$ cat config.mk
export PLATFORM = asap7
export DESIGN_NAME = multi_switch_filter
export DESIGN_NICKNAME = d
export VERILOG_FILES = /design/src/rtl/msf_pkg.sv /design/src/rtl/switch_channel.sv /design/src/rtl/multi_switch_filter.sv
export SDC_FILE = /design/constraint.sdc
export NUM_CORES = 1
export LEC_CHECK = 0
export BUFFER_PORTS_ARGS = -buffer_cell BUFx2_ASAP7_75t_R
export CORE_MARGIN = 1.5
export CORE_UTILIZATION = 56
export CORNER = TC
export DETAILED_ROUTE_END_ITERATION = 8
export PLACE_DENSITY = 0.79
export SLEW_MARGIN = 20
export SYNTH_ARGS = -nofsm -noshare
export SYNTH_HDL_FRONTEND = slang
export SYNTH_SLANG_ARGS = --single-unit
$ cat constraint.sdc
# times in ps, capacitances in fF
create_clock -name clock -period 280 [get_ports clock]
set_input_delay 56 -clock clock [delete_from_list [all_inputs] [get_ports clock]]
set_output_delay 56 -clock clock [all_outputs]
set_load 0.5 [all_outputs]
$ cat src/rtl/msf_pkg.sv
// Shared types and elaboration helpers for the multi-channel switch filter.
// Contents:
//   ch_state_t  per-channel state (IDLE, HELD, REPEATING)
//   calc_div    clock cycles per debounce sample
//   cnt_width   bits needed to hold 0..max_val
//   max2        larger of two ints
//   params_ok   parameter sanity check, used at elaboration by the top level
package msf_pkg;

   typedef enum logic [1:0] {
      IDLE      = 2'd0,
      HELD      = 2'd1,
      REPEATING = 2'd2
   } ch_state_t;

   function automatic int calc_div(input int clk_hz, input int sample_hz);
      return (sample_hz > 0) ? (clk_hz / sample_hz) : 0;
   endfunction

   // Never narrower than one bit, so degenerate counts still give a legal vector.
   function automatic int cnt_width(input int max_val);
      return (max_val < 1) ? 1 : $clog2(max_val + 1);
   endfunction

   function automatic int max2(input int a, input int b);
      return (a > b) ? a : b;
   endfunction

   function automatic bit params_ok(input int n_ch,
                                    input int clk_hz,
                                    input int sample_hz,
                                    input int stable_cnt,
                                    input int repeat_delay,
                                    input int repeat_rate);
      return (n_ch >= 1) && (n_ch <= 32) &&
             (calc_div(clk_hz, sample_hz) >= 2) &&
             (stable_cnt >= 1) && (repeat_delay >= 1) && (repeat_rate >= 1);
   endfunction

endpackage

$ cat src/rtl/switch_channel.sv
// One debounced switch channel: two-flop synchroniser, debounce counter,
// hold/repeat state machine and registered level/press/release outputs.
// Ports:
//   clock          system clock
//   reset          synchronous, active-high
//   tick           single-cycle sample enable from the shared prescaler
//   raw            asynchronous raw input
//   rpt_en         auto-repeat enable, sampled on tick
//   level          debounced state
//   press          one-cycle pulse on debounced rise and on every repeat
//   release_pulse  one-cycle pulse on debounced fall ("release" is a
//                  reserved word, so the port carries a suffix)
//
// state     | meaning
// ----------+---------------------------------------------------------
// IDLE      | debounced level is 0, waiting for a debounced rise
// HELD      | level is 1, counting REPEAT_DELAY ticks while rpt_en is 1
// REPEATING | level is 1, pressing every REPEAT_RATE ticks
module switch_channel
   import msf_pkg::*;
#(
   parameter int STABLE_CNT   = 4,
   parameter int REPEAT_DELAY = 250,
   parameter int REPEAT_RATE  = 50
) (
   input  logic clock,
   input  logic reset,
   input  logic tick,
   input  logic raw,
   input  logic rpt_en,
   output logic level,
   output logic press,
   output logic release_pulse
);

   localparam int SW = cnt_width(STABLE_CNT);
   localparam int RW = cnt_width(max2(REPEAT_DELAY, REPEAT_RATE));

   // Terminal values are one below the threshold: the threshold itself is
   // reached by the increment that fires the event, so the counter never
   // holds it.
   localparam logic [SW-1:0] STAB_LAST  = SW'(STABLE_CNT - 1);
   localparam logic [RW-1:0] DELAY_LAST = RW'(REPEAT_DELAY - 1);
   localparam logic [RW-1:0] RATE_LAST  = RW'(REPEAT_RATE - 1);

   logic          sync_meta;
   logic          sync_s;
   logic [SW-1:0] stab_cnt;
   logic [RW-1:0] rpt_cnt;
   ch_state_t     state;
   logic          flip;

   // Debounced level toggles on this edge.
   assign flip = tick && (sync_s != level) && (stab_cnt == STAB_LAST);

   always_ff @(posedge clock) begin
      if (reset) begin
         sync_meta     <= 1'b0;
         sync_s        <= 1'b0;
         stab_cnt      <= '0;
         rpt_cnt       <= '0;
         level         <= 1'b0;
         press         <= 1'b0;
         release_pulse <= 1'b0;
         state         <= IDLE;
      end else begin
         sync_meta     <= raw;
         sync_s        <= sync_meta;
         press         <= 1'b0;
         release_pulse <= 1'b0;

         if (tick) begin
            if (sync_s == level) begin
               stab_cnt <= '0;
            end else if (stab_cnt == STAB_LAST) begin
               stab_cnt <= '0;
               level    <= ~level;
            end else begin
               stab_cnt <= stab_cnt + 1'b1;
            end

            case (state)
               IDLE: begin
                  if (flip) begin
                     press   <= 1'b1;
                     rpt_cnt <= '0;
                     state   <= HELD;
                  end
               end
               HELD: begin
                  if (flip) begin
                     release_pulse <= 1'b1;
                     rpt_cnt       <= '0;
                     state         <= IDLE;
                  end else if (rpt_en) begin
                     if (rpt_cnt == DELAY_LAST) begin
                        press   <= 1'b1;
                        rpt_cnt <= '0;
                        state   <= REPEATING;
                     end else begin
                        rpt_cnt <= rpt_cnt + 1'b1;
                     end
                  end else begin
                     rpt_cnt <= '0;
                  end
               end
               REPEATING: begin
                  if (flip) begin
                     release_pulse <= 1'b1;
                     rpt_cnt       <= '0;
                     state         <= IDLE;
                  end else if (!rpt_en) begin
                     rpt_cnt <= '0;
                     state   <= HELD;
                  end else if (rpt_cnt == RATE_LAST) begin
                     press   <= 1'b1;
                     rpt_cnt <= '0;
                  end else begin
                     rpt_cnt <= rpt_cnt + 1'b1;
                  end
               end
               default: begin
                  rpt_cnt <= '0;
                  state   <= IDLE;
               end
            endcase
         end
      end
   end

endmodule

$ cat src/rtl/multi_switch_filter.sv
// N-channel switch/button filter: shared sample prescaler plus one
// switch_channel per input. Everything runs on the single system clock;
// the prescaler only produces an enable.
// Ports:
//   clock          system clock
//   reset          synchronous, active-high
//   raw_in         asynchronous raw inputs, one per channel
//   rpt_en         per-channel auto-repeat enable
//   level          debounced state per channel
//   press          one-cycle pulse on debounced rise and on each repeat
//   release_pulse  one-cycle pulse on debounced fall
//   tick           registered sample-enable pulse, once every DIV cycles
module multi_switch_filter
   import msf_pkg::*;
#(
   parameter int N_CH         = 5,
   parameter int CLK_HZ       = 100_000_000,
   parameter int SAMPLE_HZ    = 500,
   parameter int STABLE_CNT   = 4,
   parameter int REPEAT_DELAY = 250,
   parameter int REPEAT_RATE  = 50
) (
   input  logic            clock,
   input  logic            reset,
   input  logic [N_CH-1:0] raw_in,
   input  logic [N_CH-1:0] rpt_en,
   output logic [N_CH-1:0] level,
   output logic [N_CH-1:0] press,
   output logic [N_CH-1:0] release_pulse,
   output logic            tick
);

   localparam int DIV = calc_div(CLK_HZ, SAMPLE_HZ);
   localparam int PW  = cnt_width(DIV - 1);
   localparam logic [PW-1:0] PRE_LAST = PW'(DIV - 1);

   if (!params_ok(N_CH, CLK_HZ, SAMPLE_HZ, STABLE_CNT, REPEAT_DELAY, REPEAT_RATE)) begin : g_param_check
      $error("multi_switch_filter: illegal parameter set");
   end

   logic [PW-1:0] pre_cnt;

   // tick is registered off the terminal count, so the first one shows up
   // DIV cycles after reset is released.
   always_ff @(posedge clock) begin
      if (reset) begin
         pre_cnt <= '0;
         tick    <= 1'b0;
      end else begin
         tick    <= (pre_cnt == PRE_LAST);
         pre_cnt <= (pre_cnt == PRE_LAST) ? '0 : pre_cnt + 1'b1;
      end
   end

   for (genvar i = 0; i < N_CH; i++) begin : g_ch
      switch_channel #(
         .STABLE_CNT   (STABLE_CNT),
         .REPEAT_DELAY (REPEAT_DELAY),
         .REPEAT_RATE  (REPEAT_RATE)
      ) u_ch (
         .clock         (clock),
         .reset         (reset),
         .tick          (tick),
         .raw           (raw_in[i]),
         .rpt_en        (rpt_en[i]),
         .level         (level[i]),
         .press         (press[i]),
         .release_pulse (release_pulse[i])
      );
   end

endmodule

==> impl_metrics.tcl, run 1 <==
set metrics [dict create \
    grt_pass1_vias 5562 \
    cts_tree "built" \
    synth_seq_cells 109 \
    setup-tns-final_ps -2.08 \
    grt_pass1_wl_um 2330 \
    cts_inserted_buffers 9 \
    critPathSlowestCell "DFFHQNx1" \
    min_from "raw_in[2]" \
    yosysSeqAreaShare_pct 38.3 \
    p_leak_uw 0.0979 \
    crit_type "flop to flop" \
    core-area_sq_um 144 \
    yosysWarnings 1 \
    insertion_delay_ps 69 \
    drt-initial-drc-count 145 \
    skew_ps 4.96 \
    slew_headroom_pct 63.4 \
    initial_core_util_pct 57.4 \
    htree_levels 3 \
    setup_violations 1 \
    crit_required_ps 346 \
    ys_top_cells_by_area "DFFHQNx1, AND3x1, NOR2x1, NAND2x1, AO21x1" \
    powerDensity_mw_per_mm2 8200 \
    reg2reg_setup_slack_ps -2 \
    routed_wl_um 1400 \
    grt_usage_pct 7.41 \
    worst_hold_slack_ps 17.5 \
    hpwl_um 1020 \
    die_h_um 15.2 \
    clock-root-buffer "BUFx4" \
    min_to "g_ch[2].u_ch.sync_meta$_SDFF_PP0_" \
    yosysTopAreaCell "DFFHQNx1" \
    syn_avg_cell_area_sq_um 0.127 \
    r2r_end "g_ch[0].u_ch.rpt_cnt[6]$_SDFFE_PP0P_" \
    crit_path_start_kind "flop" \
    postLayoutSetupSlackWorst_ps -2.08 \
    end_kind "flop" \
    worst_slew_pin_slew_ps 117 \
    min_path_type "primary input to flop" \
    critPathMaxStageDelay_ps 65 \
    arrival_ps 348 \
    hold_violations 0 \
    diodes 0 \
    grt_max_degree 24 \
    clock_sinks 109 \
    yosysTopAreaCellShare_pct 38.3 \
    crit_chain "BUFx3, OR2x2, OR4x1, AND5x1, OA31x2, OA211x2" \
    rows 44 \
    period_share_pct 101 \
    whs_path_depth 3 \
    die_w_um 15.2 \
    ff2ff_path_depth 6 \
    final_cell_mix "DFFHQNx1, BUFx3, INVx1" \
    portBuffers 27 \
    postSynthCellCount 654 \
    syn_area_sq_um 82.9 \
    violations "negative setup slack" \
    final_nets 747 \
    area_delta_synth_final_pct 14.5 \
    clk_pin_slew_ps 33 \
    fmax_mhz 3550 \
    vias 5874 \
    max-vdd-ir-drop_v 0.00292 \
    design_area_sq_um 94.9 \
    finalWeightedCongestion 0.538 \
    grt_setup_unrepaired "yes" \
    wl_per_cell_um 1.69 \
    final_max_slew_viol_count 0 \
    grt_overflow 0 \
    vias_per_cell 7.09 \
    drc 0 \
    layout-drive-gt1-share_pct 34.5 \
    synth_nets 666 \
    route.antenna.remaining_nets 0 \
    clockBufferDepth 2 \
    fin_util_pct 65.7 \
    status "finished, violations left" \
    final_common_cell "DFFHQNx1" \
    io_pins 28 \
    post-route-min-period_ps 282 \
    max_cap_viol_count 0 \
    dr.pass1.iters 4 \
    r2r-start "tick$_SDFF_PP0_" \
    finalPower_uw 778 \
    synth_cell_types 35 \
    place_area_sq_um 90.7 \
    fp.dieArea_sq_um 230 \
    worst-path-max-fanout 7 \
]
==> routing by layer <==
metal / routed length (um) / GRT usage, %
M3: 725 / 16.0
M5: 25 / 2.08
M2: 542 / 16.1
M7: 0 / 0
M4: 103 / 1.53
M6: 0 / 0
==> cell type report <==
cell class              count  area, sq um
inverters                  67         2.95
repair buffers            113         9.83
clock buffers              11         1.56
fillers                   714         49.4
clock inverters             5         1.17
flip-flops and latches    109         31.8
multi-input cells         435         45.1
well taps                  88         2.57
==> worst max-delay path by stage <==
stage | start | to | slack, ps | cells after the start
2_1_floorplan | pre_cnt[0]$_SDFF_PP0_ | pre_cnt[14]$_SDFF_PP0_ | -14 | 6
3_3_place_gp | g_ch[2].u_ch.level$_SDFFE_PP0P_ | g_ch[2].u_ch.rpt_cnt[6]$_SDFFE_PP0P_ | -1 | 5
3_5_place_dp | g_ch[2].u_ch.sync_s$_SDFF_PP0_ | g_ch[2].u_ch.rpt_cnt[6]$_SDFFE_PP0P_ | -7 | 5
4_1_cts | tick$_SDFF_PP0_ | tick | -2 | 4
5_1_grt | tick$_SDFF_PP0_ | g_ch[0].u_ch.rpt_cnt[6]$_SDFFE_PP0P_ | -9 | 6
6_report | tick$_SDFF_PP0_ | g_ch[0].u_ch.rpt_cnt[6]$_SDFFE_PP0P_ | -2 | 6
==> state kept, by name, summed over array words and instances, names as in the netlist <==
| name | cells |
|---|---|
| g_ch.u_ch.rpt_cnt | 40 |
| pre_cnt | 18 |
| g_ch.u_ch.stab_cnt | 15 |
| g_ch.u_ch.state | 10 |
| g_ch.u_ch.level | 5 |
| g_ch.u_ch.press | 5 |
| g_ch.u_ch.release_pulse | 5 |
| g_ch.u_ch.sync_meta | 5 |
| g_ch.u_ch.sync_s | 5 |
| tick | 1 |
==> what timing repair did <==
item,in CTS,in global routing
pin swaps,3,14
setup endpoints to repair,10,21
cloned,0,1
endpoints found under the hold margin,5,0
resized for setup,10,4
setup buffers,4,5
hold buffers,5,0
==> synthesized netlist by cell type, drive strengths merged <==
master and instances:
NOR2 39, AO31 1, AO32 2, OR2 14
AND3 53, AOI211 2, BUF 44, OR3 31
OAI22 1, OA211 13, OAI21 24, DFFHQN 109
AO33 1, AND2 28, AND4 27, OA21 30
INV 67, XOR2 17, OA31 3, NAND2 37
OR4 31, AOI21 10, OR5 7, AO21 36
AO221 3, NOR3 6, AOI22 1, XNOR2 11
AND5 6
==> through the flow <==
step                      worst slack, ps  std cells
after floorplan                     -13.5        654
after global placement              -1.13        798
after detailed placement            -7.29        798
after global routing                -8.89        828
final                               -2.08        828
after CTS                           -1.85        822
==> worst max-delay path, delay by kind of cell (launching register included) <==
family          cells  cell delay (ps)
simple gates        3              110
compound gates      2               76
flops               1               65
buf+inv             1               28
==> power by group <==
part           leakage, uW  internal (uW)  switching (uW)
Clock              0.00276            121             166
Combinational       0.0712           13.5            16.1
Sequential          0.0239            459            1.83
Total               0.0979            594             183
==> kinds of logic (layout without fill, tap and decap cells) <==
logic type | after synthesis | after routing | share of synthesized area, %
AND/OR/NAND/NOR | 279 | 280 | 31.6
flip-flops | 109 | 109 | 38.3
AO/OA/AOI/OAI | 127 | 127 | 16.9
XOR/XNOR | 28 | 28 | 5.49
buffers and inverters | 111 | 196 | 7.63
Note: power is estimated with default switching activity, not from simulation.
==> run 2: changes to the inputs <==
--- a/config.mk
+++ b/config.mk
@@ -6,6 +6,7 @@
 export NUM_CORES = 1
 export LEC_CHECK = 0
 export BUFFER_PORTS_ARGS = -buffer_cell BUFx2_ASAP7_75t_R
+export CAP_MARGIN = 20
 export CORE_MARGIN = 1.5
 export CORE_UTILIZATION = 56
 export CORNER = TC
==> constraint.sdc (replaced) <==
# times in ps, capacitances in fF
create_clock -name clock -period 280 [get_ports clock]
set_input_delay 56 -clock clock [delete_from_list [all_inputs] [get_ports clock]]
set_output_delay 56 -clock clock [all_outputs]
set_load 10 [all_outputs]
==> impl_metrics.tcl, run 2 (synthesis results as in run 1) <==
set metrics [dict create \
    setup_violations 2 \
    period_share_pct 101 \
    min_path_type "primary input to flop" \
    vias 5781 \
    postLayoutSetupSlackWorst_ps -2.51 \
    status "finished, violations left" \
    setup-tns-final_ps -4.40 \
    area_delta_synth_final_pct 13.5 \
    crit_chain "BUFx3, OR2x2, OR4x1, AND5x1, OA31x2, OA211x2" \
    initial_core_util_pct 57.4 \
    grt_pass1_wl_um 2280 \
    m4_wirelength_um 79 \
    min_from "raw_in[2]" \
    worst_slew_pin_slew_ps 112 \
    final_cell_mix "DFFHQNx1, BUFx3, INVx1" \
    min_to "g_ch[2].u_ch.sync_meta$_SDFF_PP0_" \
    grt_overflow 0 \
    hpwl_um 1000 \
    drc 0 \
    wl_m2_um 548 \
    final_max_slew_viol_count 0 \
    crit_required_ps 345 \
    reg2reg_setup_slack_ps -3 \
    hold_violations 0 \
    pre_cts_slack_ps -16.3 \
    clk_pin_slew_ps 33 \
    layout-drive-gt1-share_pct 33.9 \
    r2r-start "tick$_SDFF_PP0_" \
    powerDensity_mw_per_mm2 8470 \
    max-vdd-ir-drop_v 0.00417 \
    ff2ff_path_depth 6 \
    fin_util_pct 65.2 \
    fp.dieArea_sq_um 230 \
    grt_pass1_vias 5438 \
    die_w_um 15.2 \
    crit_type "flop to flop" \
    r2r_end "g_ch[0].u_ch.rpt_cnt[6]$_SDFFE_PP0P_" \
    routed_wl_um 1360 \
    worst_hold_slack_ps 17.2 \
    route.antenna.remaining_nets 0 \
    max_cap_viol_count 0 \
    portBuffers 27 \
    end_kind "flop" \
    cts_tree "built" \
    htree_levels 3 \
    wl_m3_um 697 \
    grt_max_degree 24 \
    post-route-min-period_ps 283 \
    final_common_cell "DFFHQNx1" \
    grt_usage_pct 7.24 \
    fmax_mhz 3540 \
    die_h_um 15.2 \
    wl_per_cell_um 1.65 \
    dr.pass1.iters 3 \
    violations "negative setup slack" \
    clock-root-buffer "BUFx4" \
    vias_per_cell 7.01 \
    whs_path_depth 3 \
    diodes 0 \
    core-area_sq_um 144 \
    rows 44 \
    crit_path_start_kind "flop" \
    p_leak_uw 0.0975 \
    clockBufferDepth 2 \
    grt_setup_unrepaired "yes" \
    critPathMaxStageDelay_ps 66 \
    insertion_delay_ps 69 \
    final_nets 744 \
    top_regs "g_ch.u_ch.rpt_cnt x40, pre_cnt x18, g_ch.u_ch.stab_cnt x15" \
    critPathSlowestCell "DFFHQNx1" \
    finalWeightedCongestion 0.538 \
    largest_reg_flops 40 \
    clock_sinks 109 \
    drt-initial-drc-count 158 \
    cts_inserted_buffers 9 \
    slew_headroom_pct 65.0 \
    worst-path-max-fanout 7 \
    skew_ps 5.47 \
    regMostFlops "g_ch.u_ch.rpt_cnt" \
    arrival_ps 347 \
    io_pins 28 \
    fillCellCount 761 \
]
-- run 2: cell type report --
type                       instances  area (sq um)  area share, %
clock buffer                      12          1.91           2.03
clock inverter                     4         0.394          0.418
inverter                          67          2.95           3.13
multi-input combinational        434          45.0           47.8
sequential                       109          31.8           33.8
tap                               88          2.57           2.73
timing repair buffer             111          9.58           10.2
-- run 2: worst max path at each step --
stage | start | endpoint | slack (ps)
finish | tick$_SDFF_PP0_ | g_ch[0].u_ch.rpt_cnt[6]$_SDFFE_PP0P_ | -3
detailed placement | tick$_SDFF_PP0_ | g_ch[2].u_ch.rpt_cnt[6]$_SDFFE_PP0P_ | -16
global placement | tick$_SDFF_PP0_ | g_ch[2].u_ch.rpt_cnt[6]$_SDFFE_PP0P_ | -9
global route | tick$_SDFF_PP0_ | g_ch[0].u_ch.rpt_cnt[6]$_SDFFE_PP0P_ | -9
floorplan | pre_cnt[0]$_SDFF_PP0_ | pre_cnt[14]$_SDFF_PP0_ | -14
CTS | tick$_SDFF_PP0_ | g_ch[0].u_ch.rpt_cnt[6]$_SDFFE_PP0P_ | -2
-- run 2: worst max-delay path, delay by kind of cell, from the launching register on --
family	cells	cell delay [ps]
buffers and inverters	1	29
AOI/OAI and AO/OA	2	73
DFF	1	66
and+or+nand+nor	3	110
-- run 2: power by group --
| group | switching [uW] | internal [uW] |
|---|---|---|
| Sequential | 1.85 | 459 |
| Clock | 162 | 144 |
| Combinational | 16.0 | 13.5 |
-- run 2: repair_timing --
| item | 4_1_cts | 5_1_grt |
|---|---|---|
| setup buffers | 4 | 3 |
| hold endpoints to repair | 4 | 1 |
| pin swaps | 10 | 12 |
| gates resized for setup | 7 | 5 |
| hold buffers | 4 | 1 |
| setup endpoints to repair | 11 | 17 |
-- run 2: metrics by stage --
stage	area, sq um	instances	power [uW]
after global routing	94.1	825	814
final	94.1	825	797
after CTS	93.7	821	799
after detailed placement	90.6	797	510
after global placement	90.6	797	510
after floorplan	83.0	654	501
-- run 2: per-layer routing --
| metal | track usage, % | share of wire [%] | up-vias |
|---|---|---|---|
| M5 | 2.21 | 2.4 | 0 |
| M2 | 16.0 | 40 | 3128 |
| M3 | 15.3 | 51 | 214 |
| M1 | - | - | 2409 |
| M6 | 0 | 0 | 0 |
| M4 | 1.48 | 5.8 | 30 |
| M7 | 0 | 0 | - |
==> run 3: changes to the inputs <==
--- a/config.mk
+++ b/config.mk
@@ -12,6 +12,7 @@
 export CORNER = TC
 export DETAILED_ROUTE_END_ITERATION = 8
 export PLACE_DENSITY = 0.79
+export SKIP_CTS_REPAIR_TIMING = 1
 export SLEW_MARGIN = 20
 export SYNTH_ARGS = -nofsm -noshare
 export SYNTH_HDL_FRONTEND = slang
==> impl_metrics.tcl, run 3 (synthesis results as in run 1) <==
set metrics [dict create \
    grt_pass1_vias 5399 \
    hold_violations 0 \
    vias 5785 \
    max_cap_viol_count 0 \
    ff2ff_path_depth 6 \
    hpwl_um 1000 \
    crit_type "flop to flop" \
    htree_levels 3 \
    route.antenna.remaining_nets 0 \
    crit_required_ps 345 \
    grt_pass1_wl_um 2250 \
    status "finished, violations left" \
    setup-tns-final_ps -7.03 \
    grt_max_degree 24 \
    cts_tree "built" \
    io_pins 28 \
    setup_violations 3 \
    period_share_pct 101 \
    wl_m2_um 549 \
    crit_path_start_kind "flop" \
    m4_wirelength_um 70 \
    clock-root-buffer "BUFx4" \
    wl_m3_um 704 \
    final_cell_mix "DFFHQNx1, BUFx3, INVx1" \
    top_regs "g_ch.u_ch.rpt_cnt x40, pre_cnt x18, g_ch.u_ch.stab_cnt x15" \
    max-vdd-ir-drop_v 0.00411 \
    initial_core_util_pct 57.4 \
    clk_pin_slew_ps 33 \
    critPathMaxStageDelay_ps 66 \
    grt_overflow 0 \
    post-route-min-period_ps 283 \
    worst_slew_pin_slew_ps 111 \
    whs_path_depth 3 \
    drc 0 \
    layout-drive-gt1-share_pct 33.6 \
    end_kind "flop" \
    clock_sinks 109 \
    arrival_ps 348 \
    finalWeightedCongestion 0.538 \
    skew_ps 5.55 \
    slew_headroom_pct 65.2 \
    fmax_mhz 3530 \
    worst-path-stages 6 \
    routed_wl_um 1360 \
    grt_setup_unrepaired "yes" \
    p_leak_uw 0.0970 \
    final_nets 742 \
    vias_per_cell 7.03 \
    postLayoutSetupSlackWorst_ps -2.97 \
    fp.dieArea_sq_um 230 \
    critPathSlowestCell "DFFHQNx1" \
    cts_inserted_buffers 9 \
    crit_chain "BUFx3, OR2x2, OR4x1, AND5x1, OA31x2, OA211x2" \
    rows 44 \
    grt_usage_pct 7.18 \
    finalPower_uw 797 \
    drt-initial-drc-count 170 \
    portBuffers 27 \
    area_delta_synth_final_pct 13.3 \
    die_w_um 15.2 \
    regMostFlops "g_ch.u_ch.rpt_cnt" \
    core-area_sq_um 144 \
    largest_reg_flops 40 \
    dr.pass1.iters 4 \
    wl_per_cell_um 1.65 \
    violations "negative setup slack" \
    worst-path-max-fanout 7 \
    final_max_slew_viol_count 0 \
    powerDensity_mw_per_mm2 8490 \
    fin_util_pct 65.1 \
    die_h_um 15.2 \
    min_path_type "primary input to flop" \
    diodes 0 \
    final_common_cell "DFFHQNx1" \
    path_delay_family "simple AND/OR/NAND/NOR gates" \
    insertion_delay_ps 69 \
    path_buf_inv 1 \
    clockBufferDepth 2 \
]
run 3: worst paths after layout:
check	from	end	slack (ps)
worst max-delay path	tick$_SDFF_PP0_	g_ch[0].u_ch.rpt_cnt[6]$_SDFFE_PP0P_	-3
worst min-delay path	raw_in[2]	g_ch[2].u_ch.sync_meta$_SDFF_PP0_	17
worst max register to register	tick$_SDFF_PP0_	g_ch[0].u_ch.rpt_cnt[6]$_SDFFE_PP0P_	-3
worst min register to register	g_ch[3].u_ch.sync_meta$_SDFF_PP0_	g_ch[3].u_ch.sync_s$_SDFF_PP0_	45
run 3: routing by layer:
layer  GRT usage, %  part of all wire, %
M7                0                    0
M6                0                    0
M5             2.21                  2.4
M4             1.46                  5.2
M3             15.2                   52
M2             15.9                   40
run 3: cell type report:
cell class	instances	area, sq um
multi-input combinational	434	44.9
inverter	67	2.95
sequential	109	31.8
timing repair buffer	109	9.43
tap	88	2.57
clock buffer	12	1.91
fill	756	50.4
clock inverter	4	0.394
run 3: worst reg2reg max path: cells and delay by family, from the launching register on:
kind	cells	stage delay, ps
buffers and inverters	1	29
DFF	1	66
and+or+nand+nor	3	111
AOI/OAI and AO/OA	2	74
run 3: stage by stage:
step	hold slack (ps)	instance area (sq um)	setup WS, ps	instances
after floorplan	48.9	83.0	-13.5	654
after global placement	49.2	90.6	-8.88	797
after detailed placement	49.5	90.6	-16.3	797
after CTS	-0.829	92.9	-27.7	813
after global routing	13.0	93.9	-9.80	823
final	17.1	93.9	-2.97	823
run 3: where the power goes:
group / internal (uW) / total, uW / switching, uW
combinational: 13.5 / 29.6 / 16.0
sequential: 459 / 461 / 1.85
clock: 144 / 306 / 162
total: 617 / 797 / 179
